<file path="src/rtl/fp_mac_sequencer.sv">
`default_nettype none
// ============================================================================
//  Module   : fp_mac_sequencer
//  Purpose  : Requester-side controller for a TAPS-long floating-point dot
//             product, result = sum(coef[k] * sample[k]). Walks the tap
//             store, issues one multiply and one accumulate per tap through
//             the shared fp wrappers' en/done handshake and reports the
//             final IEEE-754 single-precision sum.
//  Ports    : i_clk, i_rst          clock, synchronous active-high reset
//             i_start               run request (sampled only in IDLE)
//             o_busy/o_done/o_error run status, done pulse, timeout flag
//             o_result              last successfully completed sum
//             o_rd_addr             tap index to store; i_coef/i_sample
//                                   return data one cycle later
//             o_mul_en/a/b, i_mul_result/i_mul_done   multiplier handshake
//             o_add_en/a/b, i_add_result/i_add_done   adder handshake
//  Revision : 1.0  initial release
// ============================================================================
module fp_mac_sequencer #(
    parameter int TAPS    = 8,
    parameter int ADDR_W  = 3,
    parameter int TIMEOUT = 15
) (
    input  logic              i_clk,
    input  logic              i_rst,
    input  logic              i_start,
    output logic              o_busy,
    output logic              o_done,
    output logic              o_error,
    output logic [31:0]       o_result,
    output logic [ADDR_W-1:0] o_rd_addr,
    input  logic [31:0]       i_coef,
    input  logic [31:0]       i_sample,
    output logic              o_mul_en,
    output logic [31:0]       o_mul_a,
    output logic [31:0]       o_mul_b,
    input  logic [31:0]       i_mul_result,
    input  logic              i_mul_done,
    output logic              o_add_en,
    output logic [31:0]       o_add_a,
    output logic [31:0]       o_add_b,
    input  logic [31:0]       i_add_result,
    input  logic              i_add_done
);

    localparam int              c_WAIT_W  = $clog2(TIMEOUT + 1);
    localparam logic [c_WAIT_W-1:0] c_TIMEOUT = c_WAIT_W'(TIMEOUT);
    localparam logic [c_WAIT_W-1:0] c_ONE     = c_WAIT_W'(1);
    localparam logic [ADDR_W-1:0]   c_LAST    = ADDR_W'(TAPS - 1);

    typedef enum logic [2:0] {
        S_IDLE     = 3'd0,
        S_FETCH    = 3'd1,
        S_LATCH    = 3'd2,
        S_MUL_REQ  = 3'd3,
        S_MUL_WAIT = 3'd4,
        S_ADD_REQ  = 3'd5,
        S_ADD_WAIT = 3'd6
    } state_t;

    state_t              r_state;
    state_t              w_next;
    logic                w_mul_en;
    logic                w_add_en;
    logic                w_expired;

    logic [ADDR_W-1:0]   r_k;
    logic [c_WAIT_W-1:0] r_wait;
    logic [31:0]         r_acc;
    logic [31:0]         r_result;
    logic [31:0]         r_mul_a;
    logic [31:0]         r_mul_b;
    logic [31:0]         r_add_b;
    logic                r_done;
    logic                r_error;

    // r_wait holds the index (1-based) of the current wait cycle, so the
    // last permitted cycle is the one where it equals TIMEOUT.
    assign w_expired = (r_wait == c_TIMEOUT);

    // ------------------------------------------------------------------
    // State register
    // ------------------------------------------------------------------
    always_ff @(posedge i_clk) begin
        if (i_rst) begin
            r_state <= S_IDLE;
        end else begin
            r_state <= w_next;
        end
    end

    // ------------------------------------------------------------------
    // Next-state and request strobes
    // ------------------------------------------------------------------
    always_comb begin
        w_next   = r_state;
        w_mul_en = 1'b0;
        w_add_en = 1'b0;
        case (r_state)
            S_IDLE: begin
                if (i_start) begin
                    w_next = S_FETCH;
                end
            end
            S_FETCH:   w_next = S_LATCH;
            S_LATCH:   w_next = S_MUL_REQ;
            S_MUL_REQ: begin
                w_mul_en = 1'b1;
                w_next   = S_MUL_WAIT;
            end
            S_MUL_WAIT: begin
                // A done in the final permitted cycle still wins.
                if (i_mul_done) begin
                    w_next = S_ADD_REQ;
                end else if (w_expired) begin
                    w_next = S_IDLE;
                end
            end
            S_ADD_REQ: begin
                w_add_en = 1'b1;
                w_next   = S_ADD_WAIT;
            end
            S_ADD_WAIT: begin
                if (i_add_done) begin
                    w_next = (r_k == c_LAST) ? S_IDLE : S_FETCH;
                end else if (w_expired) begin
                    w_next = S_IDLE;
                end
            end
            default: w_next = S_IDLE;
        endcase
    end

    // ------------------------------------------------------------------
    // Datapath and status registers
    // ------------------------------------------------------------------
    always_ff @(posedge i_clk) begin
        if (i_rst) begin
            r_k      <= '0;
            r_wait   <= '0;
            r_acc    <= '0;
            r_result <= '0;
            r_mul_a  <= '0;
            r_mul_b  <= '0;
            r_add_b  <= '0;
            r_done   <= 1'b0;
            r_error  <= 1'b0;
        end else begin
            r_done <= 1'b0;
            case (r_state)
                S_IDLE: begin
                    if (i_start) begin
                        r_k     <= '0;
                        r_acc   <= '0;
                        r_error <= 1'b0;
                    end
                end
                S_LATCH: begin
                    // Store data is valid now, one cycle after rd_addr.
                    r_mul_a <= i_coef;
                    r_mul_b <= i_sample;
                end
                S_MUL_REQ: begin
                    r_wait <= c_ONE;
                end
                S_MUL_WAIT: begin
                    if (i_mul_done) begin
                        r_add_b <= i_mul_result;
                    end else if (w_expired) begin
                        r_error <= 1'b1;
                        r_done  <= 1'b1;
                    end else begin
                        r_wait <= r_wait + c_ONE;
                    end
                end
                S_ADD_REQ: begin
                    r_wait <= c_ONE;
                end
                S_ADD_WAIT: begin
                    if (i_add_done) begin
                        r_acc <= i_add_result;
                        if (r_k == c_LAST) begin
                            r_result <= i_add_result;
                            r_done   <= 1'b1;
                        end else begin
                            r_k <= r_k + ADDR_W'(1);
                        end
                    end else if (w_expired) begin
                        r_error <= 1'b1;
                        r_done  <= 1'b1;
                    end else begin
                        r_wait <= r_wait + c_ONE;
                    end
                end
                default: ;
            endcase
        end
    end

    // ------------------------------------------------------------------
    // Outputs. add_a follows the accumulator directly: acc only changes
    // after the add_done cycle, so it is stable across each add request.
    // ------------------------------------------------------------------
    assign o_busy    = (r_state != S_IDLE);
    assign o_done    = r_done;
    assign o_error   = r_error;
    assign o_result  = r_result;
    assign o_rd_addr = r_k;
    assign o_mul_en  = w_mul_en;
    assign o_mul_a   = r_mul_a;
    assign o_mul_b   = r_mul_b;
    assign o_add_en  = w_add_en;
    assign o_add_a   = r_acc;
    assign o_add_b   = r_add_b;

endmodule
`default_nettype wire

</file>
<file path="config.mk">
export PLATFORM = asap7
export DESIGN_NAME = fp_mac_sequencer
export DESIGN_NICKNAME = d
export VERILOG_FILES = /design/src/rtl/fp_mac_sequencer.sv
export SDC_FILE = /design/constraint.sdc
export NUM_CORES = 1
export LEC_CHECK = 0
export ABC_AREA = 1
export BUFFER_PORTS_ARGS = -buffer_cell BUFx3_ASAP7_75t_R
export CORE_ASPECT_RATIO = 0.8
export CORE_MARGIN = 2
export CORE_UTILIZATION = 52
export CORNER = WC
export CTS_CLUSTER_SIZE = 12
export DETAILED_ROUTE_END_ITERATION = 12
export GPL_ROUTABILITY_DRIVEN = 0
export PLACE_DENSITY_LB_ADDON = 0.05
export REMOVE_ABC_BUFFERS = 1
export SKIP_CTS_REPAIR_TIMING = 1
export SLEW_MARGIN = 30
export SYNTH_ARGS = -nofsm -noshare
export SYNTH_HDL_FRONTEND = slang
export SYNTH_SLANG_ARGS = --single-unit
</file>
<file path="constraint.sdc">
# times in ps, capacitances in fF
create_clock -name i_clk -period 485 [get_ports i_clk]
set_input_delay 48.5 -clock i_clk [delete_from_list [all_inputs] [get_ports i_clk]]
set_output_delay 48.5 -clock i_clk [all_outputs]
set_load 5 [all_outputs]
</file>
==> impl_metrics.env, run 1 <==
export IMPL_status="complete, but fails checks"
export IMPL_violations="hold timing"
export IMPL_crit_path_top_delay_cell="DFFHQNx1_ASAP7_75t_R"
export IMPL_post_place_cells=1198
export IMPL_drt_iter0_drc=196
export IMPL_holdCritPathClass="in2reg"
export IMPL_worstReg2RegStart="r_state[2]$_SDFFE_PP0P_"
export IMPL_route_detailed_drc=0
export IMPL_wire_length_of_the_first_global_routing_pass_um=4070
export IMPL_finish_net_count=1503
export IMPL_synthDominantCellAreaShare=0.450
export IMPL_max_clock_freq_mhz=2150
export IMPL_ant_nets=0
export IMPL_mappedNetlistArea_sq_um=111
export IMPL_antenna_cells_inserted=0
export IMPL_timing_critical_path_from_type="flop"
export IMPL_power_per_cell_area_nw_per_um2=6010
export IMPL_core_region_area_sq_um=207
export IMPL_cell_count_after_synthesis=839
export IMPL_power_leakage_nw=2470
export IMPL_cts_tree="built"
export IMPL_synthToLayoutAreaGrowth_pct=43.9
export IMPL_period_minus_slack_ps=465
export IMPL_routed_wl_m3_um=1390
export IMPL_clkSlewWorstSetupHoldPaths_ps=24
export IMPL_worst_slew_pin_transition_ps=187
export IMPL_fraction_of_synthesis_flops_using_an_asynchronous_set_or_reset_pin=0
export IMPL_yosys_cell_count_top_type="OA21x2_ASAP7_75t_R"
export IMPL_clock_buffers_created_by_tritoncts=17
export IMPL_clk_latency_ps=124
export IMPL_critPathLaunch="r_state[2]$_SDFFE_PP0P_"
export IMPL_floorplan_die_area_sq_um=348
export IMPL_period_share=0.958
export IMPL_synth_cells_most_frequent="OA21x2_ASAP7_75t_R, INVx1_ASAP7_75t_R, DFFHQNx1_ASAP7_75t_R"
export IMPL_sinks_on_the_clock_net=172
export IMPL_setup_viol=0
export IMPL_synth_seq_cells=172
export IMPL_fin_setup_tns_ps=0
export IMPL_worst_setup_path_category="reg2out"
export IMPL_synth_yosys_seq_area_share=0.450
export IMPL_cp_buffers_inverters=2
export IMPL_synth_area_top_cells="DFFHQNx1_ASAP7_75t_R, OA21x2_ASAP7_75t_R, AOI21x1_ASAP7_75t_R, INVx1_ASAP7_75t_R, OAI21x1_ASAP7_75t_R"
export IMPL_first_global_vias=7556
export IMPL_clock_skew_final_ps=7.97
export IMPL_largest_area_contributor_in_the_synthesized_netlist="DFFHQNx1_ASAP7_75t_R"
export IMPL_min_from="i_start"
export IMPL_max_cap_viol_count=0
export IMPL_m4WireLength_um=424
export IMPL_dpl_hpwl_um=2130
export IMPL_die_w_um=20.4
export IMPL_ctsRootBufferMaster="BUFx4_ASAP7_75t_R"
export IMPL_crit_path_cell_trace="BUFx2 -> AND2x2 -> NAND2x1 -> BUFx3"
export IMPL_io_pins=301
export IMPL_grt_max_degree=50
export IMPL_gr_usage_all_layers=0.0937
export IMPL_final_max_slew_viol_count=0
export IMPL_largest_driver_fanout_on_the_critical_path=4
export IMPL_wl_per_cell_um=2.04
export IMPL_dieHeight_um=17.1
export IMPL_cp_end_kind="primary output"
export IMPL_critical_path_max_stage_delay_ps=109
export IMPL_synth_cell_type_count=29
export IMPL_cts_root_to_sink_buffers=2
export IMPL_vdd_ir_drop_worst_uv=3490
export IMPL_cpLargestDelayFamily="flip-flops"
export IMPL_worstPathRequired_ps=437
export IMPL_max_slew_headroom=0.417
export IMPL_ys_flop_type="DFFHQNx1_ASAP7_75t_R"
export IMPL_m2Wirelength_um=979
export IMPL_globalRouteOverflowTotal=0
export IMPL_floorplan_initialDensity=0.538
export IMPL_cp_data_arrival_time_ps=416
export IMPL_number_of_detailed_routing_iterations_run_before_antenna_repair=6
export IMPL_ctsHtreeMaxLevel=4
export IMPL_routed_via_count=9192
export IMPL_wl_um=3020
export IMPL_finalHoldViolations=13
export IMPL_routed_via_density=6.23
export IMPL_core_rowCount=47
export IMPL_setup_repair_after_global_routing_missed_its_margin="false"
export IMPL_yosys_warnings=1
export IMPL_port_buffer_count=300
export IMPL_syn_mean_instance_area_sq_um=0.133
export IMPL_layout_drive_gt1_share=0.617
export IMPL_worst_hold_slack_ps=-41.5
export IMPL_fin_cells=1476
logic make-up (layout without fill, tap and decap cells):
logic type | after synthesis | after routing | synth area share
AOI/OAI and AO/OA | 341 | 341 | 0.326
buffers and inverters | 235 | 778 | 0.130
DFF | 172 | 172 | 0.450
and+or+nand+nor | 88 | 88 | 0.0896
xor gates and xnor gates | 3 | 3 | 0.00432
flip-flops by register name (all words and copies together) (netlist names):
register,flops
o_add_a,32
o_add_b,32
o_mul_a,32
o_mul_b,32
o_result,32
r_wait,4
o_rd_addr,3
r_state,3
o_done,1
o_error,1
routing by layer:
metal / share of wire / up-vias / global-route usage
M7: 0 / - / 0
M6: 0 / 0 / 0
M5: 0.074 / 0 / 0.0544
M4: 0.14 / 206 / 0.0747
M3: 0.46 / 567 / 0.160
M2: 0.32 / 4707 / 0.178
M1: - / 3712 / -
placed cells by master (no fill, tap or decap):
| cell type | n |
|---|---|
| AND2x2_ASAP7_75t_R | 6 |
| AND3x1_ASAP7_75t_R | 1 |
| AND3x4_ASAP7_75t_R | 1 |
| AO21x1_ASAP7_75t_R | 4 |
| AOI21x1_ASAP7_75t_R | 72 |
| BUFx10_ASAP7_75t_R | 17 |
| BUFx2_ASAP7_75t_R | 251 |
| BUFx24_ASAP7_75t_R | 2 |
| BUFx3_ASAP7_75t_R | 306 |
| BUFx4_ASAP7_75t_R | 1 |
| BUFx4f_ASAP7_75t_R | 2 |
| BUFx5_ASAP7_75t_R | 3 |
| BUFx6f_ASAP7_75t_R | 9 |
| CKINVDCx5p33_ASAP7_75t_R | 2 |
| DFFHQNx1_ASAP7_75t_R | 172 |
| INVx1_ASAP7_75t_R | 173 |
| INVx2_ASAP7_75t_R | 1 |
| INVx3_ASAP7_75t_R | 4 |
| INVx4_ASAP7_75t_R | 3 |
| INVx5_ASAP7_75t_R | 2 |
| INVx6_ASAP7_75t_R | 2 |
| NAND2x1_ASAP7_75t_R | 44 |
| NAND2x2_ASAP7_75t_R | 4 |
| NAND3x1_ASAP7_75t_R | 11 |
| NAND3x2_ASAP7_75t_R | 1 |
| NOR2x1_ASAP7_75t_R | 10 |
| NOR2x2_ASAP7_75t_R | 3 |
| NOR3x1_ASAP7_75t_R | 2 |
| NOR3x2_ASAP7_75t_R | 3 |
| OA21x2_ASAP7_75t_R | 227 |
| OAI21x1_ASAP7_75t_R | 38 |
| OR3x1_ASAP7_75t_R | 2 |
| XNOR2x2_ASAP7_75t_R | 1 |
| XOR2x2_ASAP7_75t_R | 2 |
final cells by class:
cell class | count | area [sq um]
clock buffers | 22 | 4.68
clock inverters | 9 | 1.25
fillers | 977 | 46.6
inverters | 178 | 8.00
multi-input cells | 432 | 46.8
flip-flops and latches | 172 | 50.2
well taps | 94 | 2.74
repair buffers | 569 | 46.7
where the power goes:
| group | switching [W] | total (W) | internal, W |
|---|---|---|---|
| Combinational | 0.000151 | 0.000278 | 0.000125 |
| Sequential | 0.00000834 | 0.000390 | 0.000381 |
| Clock | 0.000129 | 0.000296 | 0.000167 |
worst min-delay path, stage by stage:
cell and delay [ps]:
BUFx3_ASAP7_75t_R 24, OAI21x1_ASAP7_75t_R 18, AOI21x1_ASAP7_75t_R 13
per-stage QoR:
| stage | setup WS [ps] | util | power, W | hold slack [ps] | instance area, sq um |
|---|---|---|---|---|---|
| finish | 20.2 | 0.775 | 0.000964 | -41.5 | 160 |
| floorplan | -419 | - | 0.000576 | 39.8 | 105 |
| global placement | 59.7 | 0.659 | 0.000651 | 88.2 | 136 |
| global route | 1.50 | 0.775 | 0.000989 | -48.4 | 160 |
| CTS | 14.6 | 0.688 | 0.000940 | -49.2 | 142 |
| detailed placement | 56.6 | 0.659 | 0.000652 | 88.2 | 136 |
final timing paths:
check | to | slack [ps] | depth (start not counted)
max | o_busy | 20 | 4
min reg2reg | r_wait[3]$_SDFFE_PP0P_ | 89 | 1
min | r_state[0]$_SDFFE_PP0P_ | -41 | 3
max reg2reg | o_add_a[10]$_SDFFE_PP0P_ | 46 | 7
(Power assumes the default switching activity.)
==> run 2: changes to the inputs <==
Settings changed: REMOVE_ABC_BUFFERS 1 to not set.
==> run 2 against run 1 <==
  * The flow still finishes with violations (hold timing)
  * Fmax rose by 5.3%
  * Die area stayed put
  * Final area increased by 0.52%
  * Power is 3.3% higher
  * Via count increased by 0.23%
  * Combinational power about the same
  * Sequential cell count stayed put
  * Sequential power about the same
  * Global-route usage shrank 0.22 points
  * Critical path type unchanged
==> impl_metrics.env, run 2 (same netlist as run 1, synthesis figures left out) <==
export IMPL_globalRouteOverflowTotal=0
export IMPL_dpl_hpwl_um=2090
export IMPL_largest_driver_fanout_on_the_critical_path=5
export IMPL_period_minus_slack_ps=441
export IMPL_max_cap_viol_count=0
export IMPL_sinks_on_the_clock_net=172
export IMPL_gr_usage_all_layers=0.0914
export IMPL_period_share=0.910
export IMPL_drt_iter0_drc=175
export IMPL_final_max_slew_viol_count=0
export IMPL_setup_viol=0
export IMPL_ant_nets=0
export IMPL_worstReg2RegStart="r_state[2]$_SDFFE_PP0P_"
export IMPL_holdCritPathClass="in2reg"
export IMPL_finish_net_count=1506
export IMPL_worstPathRequired_ps=437
export IMPL_violations="hold timing"
export IMPL_number_of_detailed_routing_iterations_run_before_antenna_repair=4
export IMPL_holdPathEnd="o_add_a[1]$_SDFFE_PP0P_"
export IMPL_max_clock_freq_mhz=2270
export IMPL_die_w_um=20.4
export IMPL_dieHeight_um=17.1
export IMPL_whs_path_depth=3
export IMPL_cts_root_to_sink_buffers=2
export IMPL_route_detailed_drc=0
export IMPL_clkSlewWorstSetupHoldPaths_ps=24
export IMPL_fin_util=0.779
export IMPL_floorplan_initialDensity=0.538
export IMPL_ff2ff_setup_slack_ps=52
export IMPL_clk_latency_ps=124
export IMPL_cp_end_kind="primary output"
export IMPL_core_region_area_sq_um=207
export IMPL_timing_critical_path_from_type="flop"
export IMPL_reg2regPathDepth=7
export IMPL_syn_num_nets=972
export IMPL_r2r_end="o_add_a[13]$_SDFFE_PP0P_"
export IMPL_clock_buffers_created_by_tritoncts=17
export IMPL_min_from="i_add_result[1]"
export IMPL_post_place_ws_ps=77.3
export IMPL_wl_um=2940
export IMPL_max_slew_headroom=0.470
export IMPL_finalHoldViolations=15
export IMPL_ctsHtreeMaxLevel=4
export IMPL_port_buffer_count=300
export IMPL_floorplan_die_area_sq_um=348
export IMPL_worst_setup_path_category="reg2out"
export IMPL_grt_max_degree=47
export IMPL_antenna_cells_inserted=0
export IMPL_most_frequent_standard_cell_in_the_layout_excluding_fill_and_tap_cells="BUFx3_ASAP7_75t_R"
export IMPL_placedInstanceArea_sq_um=136
export IMPL_status="complete, but fails checks"
export IMPL_setup_repair_after_global_routing_missed_its_margin="false"
export IMPL_worst_slew_pin_transition_ps=170
export IMPL_worst_hold_slack_ps=-41.0
export IMPL_routed_via_density=6.23
export IMPL_vdd_ir_drop_worst_uv=4710
export IMPL_cp_data_arrival_time_ps=393
export IMPL_core_rowCount=47
export IMPL_power_per_cell_area_nw_per_um2=6170
export IMPL_wl_per_cell_um=1.99
export IMPL_synthToLayoutAreaGrowth_pct=44.7
export IMPL_clock_skew_final_ps=7.73
export IMPL_fin_setup_tns_ps=0
export IMPL_setup_ws_ps=43.6
export IMPL_power_leakage_nw=2490
export IMPL_wire_length_of_the_first_global_routing_pass_um=4030
export IMPL_first_global_vias=7414
export IMPL_ctsRootBufferMaster="BUFx4_ASAP7_75t_R"
export IMPL_postLayoutCellArea_sq_um=161
export IMPL_routed_via_count=9213
export IMPL_io_pins=301
export IMPL_layout_drive_gt1_share=0.618
export IMPL_layout_cells_most_common_list="BUFx3_ASAP7_75t_R, BUFx2_ASAP7_75t_R, OA21x2_ASAP7_75t_R, INVx1_ASAP7_75t_R, DFFHQNx1_ASAP7_75t_R"
export IMPL_cts_tree="built"
-- run 2: where the power goes --
part | internal (W) | switching, W | total, W | leakage (nW)
clock | 0.000196 | 0.000130 | 0.000326 | 128
sequential | 0.000381 | 0.00000896 | 0.000391 | 448
combinational | 0.000126 | 0.000150 | 0.000278 | 1920
-- run 2: cell type report --
| cell class | count | area, sq um |
|---|---|---|
| Tap cell | 94 | 2.74 |
| Fill cell | 992 | 45.7 |
| Timing Repair Buffer | 572 | 47.1 |
| Clock inverter | 7 | 0.904 |
| Inverter | 178 | 8.00 |
| Sequential cell | 172 | 50.2 |
| Clock buffer | 24 | 5.51 |
| Multi-Input combinational cell | 432 | 46.8 |
-- run 2: critical path, stage by stage, from the launching register on --
cell and delay, ps:
DFFHQNx1_ASAP7_75t_R 124, AND2x2_ASAP7_75t_R 65, NAND2x1_ASAP7_75t_R 29, BUFx3_ASAP7_75t_R 49
-- run 2: layer usage --
layer / GRT usage / wire [um] / vias to the layer above
M1: - / - / 3718
M2: 0.188 / 1040 / 4669
M3: 0.145 / 1240 / 628
M4: 0.0712 / 432 / 198
M5: 0.0540 / 223 / 0
M6: 0 / 0 / 0
M7: 0 / 0 / -
-- run 2: worst max-delay path by stage --
stage / from / endpoint / slack, ps / cells after the start
CTS: r_state[2]$_SDFFE_PP0P_ / o_busy / 41 / 3
global route: r_state[2]$_SDFFE_PP0P_ / o_busy / 26 / 3
global placement: r_state[2]$_SDFFE_PP0P_ / o_result[23]$_SDFFE_PP0P_ / 82 / 6
floorplan: r_state[2]$_SDFFE_PP0P_ / o_result[11]$_SDFFE_PP0P_ / 127 / 9
finish: r_state[2]$_SDFFE_PP0P_ / o_busy / 44 / 3
detailed placement: r_state[2]$_SDFFE_PP0P_ / o_result[23]$_SDFFE_PP0P_ / 77 / 6
-- run 2: stage by stage --
stage / power, W / instances / hold WS (ps)
3_3_place_gp: 0.000650 / 1198 / 87.1
2_1_floorplan: 0.000583 / 839 / 59.7
4_1_cts: 0.000969 / 1229 / -48.1
3_5_place_dp: 0.000651 / 1198 / 87.0
5_1_grt: 0.00102 / 1479 / -47.9
6_report: 0.000995 / 1479 / -41.0
==> run 3: changes to the inputs <==
--- a/config.mk
+++ b/config.mk
@@ -7,11 +7,11 @@
 export LEC_CHECK = 0
 export ABC_AREA = 1
-export BUFFER_PORTS_ARGS = -buffer_cell BUFx3_ASAP7_75t_R
 export CORE_ASPECT_RATIO = 0.8
 export CORE_MARGIN = 2
-export CORE_UTILIZATION = 52
+export CORE_UTILIZATION = 60
 export CORNER = WC
 export CTS_CLUSTER_SIZE = 12
 export DETAILED_ROUTE_END_ITERATION = 12
+export DONT_BUFFER_PORTS = 1
 export GPL_ROUTABILITY_DRIVEN = 0
 export PLACE_DENSITY_LB_ADDON = 0.05
--- a/constraint.sdc
+++ b/constraint.sdc
@@ -3,3 +3,3 @@
 set_input_delay 48.5 -clock i_clk [delete_from_list [all_inputs] [get_ports i_clk]]
 set_output_delay 48.5 -clock i_clk [all_outputs]
-set_load 5 [all_outputs]
+set_load 0.5 [all_outputs]
==> run 3 against run 2 <==
  * The run still ends with hold timing unresolved
  * Hold slack got worse by 26 ps
  * Routed wire length shrank 10%
  * Setup slack worse by 34 ps
  * Final cell count decreased by 25%
==> impl_metrics.env, run 3 (same netlist as run 1, synthesis figures left out) <==
export IMPL_status="complete, but fails checks"
export IMPL_violations="hold timing"
export IMPL_pwr_share_seq=0.452
export IMPL_max_cap_viol_count=0
export IMPL_crit_path_cell_trace="BUFx2 -> NOR2x2 -> NAND3x2 -> NAND2x2 -> BUFx6f -> OAI21x1 -> AOI21x1 -> BUFx2"
export IMPL_sinks_on_the_clock_net=172
export IMPL_max_slew_headroom=0.436
export IMPL_ctsRootBufferMaster="BUFx4_ASAP7_75t_R"
export IMPL_postLayoutCellArea_sq_um=129
export IMPL_dieHeight_um=16.2
export IMPL_floorplan_initialDensity=0.618
export IMPL_wire_length_of_the_first_global_routing_pass_um=3640
export IMPL_post_place_ws_ps=52.3
export IMPL_cell_internal_pwr_w=0.000643
export IMPL_port_buffer_count=0
export IMPL_power_leakage_nw=1800
export IMPL_final_max_slew_viol_count=0
export IMPL_syn_num_nets=972
export IMPL_pwr_share_clk=0.363
export IMPL_largest_driver_fanout_on_the_critical_path=46
export IMPL_power_frac_comb=0.185
export IMPL_wl_um=2630
export IMPL_dpl_hpwl_um=1940
export IMPL_critical_path_max_stage_delay_ps=113
export IMPL_clkSlewWorstSetupHoldPaths_ps=25
export IMPL_worst_hold_slack_ps=-67.3
export IMPL_worst_setup_path_category="reg2reg"
export IMPL_cp_end_kind="flop"
export IMPL_first_global_vias=6449
export IMPL_swShare=0.256
export IMPL_number_of_detailed_routing_iterations_run_before_antenna_repair=4
export IMPL_ctsHtreeMaxLevel=4
export IMPL_clock_buffers_created_by_tritoncts=17
export IMPL_worst_slew_pin_transition_ps=180
export IMPL_layout_drive_gt1_share=0.480
export IMPL_gr_usage_all_layers=0.0929
export IMPL_finalHoldViolations=122
export IMPL_routed_via_count=7748
export IMPL_routed_via_density=7.01
export IMPL_power_switching_w=0.000221
export IMPL_synthToLayoutAreaGrowth_pct=15.9
export IMPL_clock_skew_final_ps=8.73
export IMPL_die_w_um=19.2
export IMPL_period_minus_slack_ps=476
export IMPL_crit_path_top_delay_cell="DFFHQNx1_ASAP7_75t_R"
export IMPL_globalRouteOverflowTotal=0
export IMPL_power_per_cell_area_nw_per_um2=6700
export IMPL_core_region_area_sq_um=180
export IMPL_wl_per_cell_um=2.38
export IMPL_ant_nets=0
export IMPL_grt_max_degree=54
export IMPL_layout_cells_most_common_list="OA21x2_ASAP7_75t_R, BUFx2_ASAP7_75t_R, INVx1_ASAP7_75t_R, DFFHQNx1_ASAP7_75t_R, AOI21x1_ASAP7_75t_R"
export IMPL_cts_tree="built"
export IMPL_setup_viol=0
export IMPL_most_frequent_standard_cell_in_the_layout_excluding_fill_and_tap_cells="OA21x2_ASAP7_75t_R"
export IMPL_placedInstanceArea_sq_um=110
export IMPL_io_pins=301
export IMPL_antenna_cells_inserted=0
export IMPL_setup_repair_after_global_routing_missed_its_margin="false"
export IMPL_core_rowCount=44
export IMPL_worstPathRequired_ps=587
export IMPL_route_detailed_drc=0
export IMPL_max_clock_freq_mhz=2100
export IMPL_period_share=0.981
export IMPL_drt_iter0_drc=203
export IMPL_fin_setup_tns_ps=0
export IMPL_holdCritPathClass="in2reg"
export IMPL_cp_data_arrival_time_ps=578
export IMPL_vdd_ir_drop_worst_uv=3100
export IMPL_ff2ff_setup_slack_ps=9
export IMPL_cts_root_to_sink_buffers=2
export IMPL_setup_ws_ps=9.37
export IMPL_floorplan_die_area_sq_um=311
export IMPL_timing_critical_path_from_type="flop"
export IMPL_cp_common_cell="BUFx2_ASAP7_75t_R"
export IMPL_clk_latency_ps=124
export IMPL_finish_net_count=1138
[run 3: layout make-up]
cell class | count | area [sq um]
tap | 88 | 2.57
clock buffer | 24 | 5.28
timing repair buffer | 204 | 15.6
sequential | 172 | 50.2
fill | 877 | 51.1
inverter | 178 | 8.00
clock inverter | 8 | 0.758
multi-input combinational | 432 | 46.8
[run 3: worst max-delay path, delay by kind of cell, from the launching register on]
family / cells / cell delay, ps
flops: 1 / 113
simple gates: 3 / 90
compound gates: 2 / 62
buf+inv: 3 / 163
[run 3: power groups by stage]
stage | combinational [W] | sequential (W) | clock, W
floorplan | 0.000132 | 0.000401 | 0
global placement | 0.000130 | 0.000403 | 0
detailed placement | 0.000133 | 0.000403 | 0
CTS | 0.000133 | 0.000391 | 0.000316
global route | 0.000170 | 0.000392 | 0.000326
finish | 0.000161 | 0.000391 | 0.000314
[run 3: worst paths after layout]
check | endpoint | cells past startpoint | start
max | o_add_a[16]$_SDFFE_PP0P_ | 8 | r_state[2]$_SDFFE_PP0P_
min | o_add_a[0]$_SDFFE_PP0P_ | 2 | i_add_result[0]
max reg2reg | o_add_a[16]$_SDFFE_PP0P_ | 8 | r_state[2]$_SDFFE_PP0P_
min reg2reg | r_wait[3]$_SDFFE_PP0P_ | 1 | r_wait[3]$_SDFFE_PP0P_
[run 3: layer usage]
layer / vias to the layer above / wire length [um] / track usage
M7: - / 0 / 0
M6: 0 / 0 / 0
M5: 0 / 193 / 0.0532
M4: 175 / 467 / 0.0857
M3: 614 / 1130 / 0.153
M2: 3975 / 838 / 0.174
M1: 2984 / - / -
[run 3: through the flow]
step	std cells	hold WS [ps]	power, W	util
after floorplan	839	59.7	0.000533	-
after global placement	889	53.9	0.000533	0.608
after detailed placement	889	54.7	0.000535	0.608
after CTS	921	-79.7	0.000840	0.641
after global routing	1106	-74.3	0.000888	0.716
final	1106	-67.3	0.000866	0.716
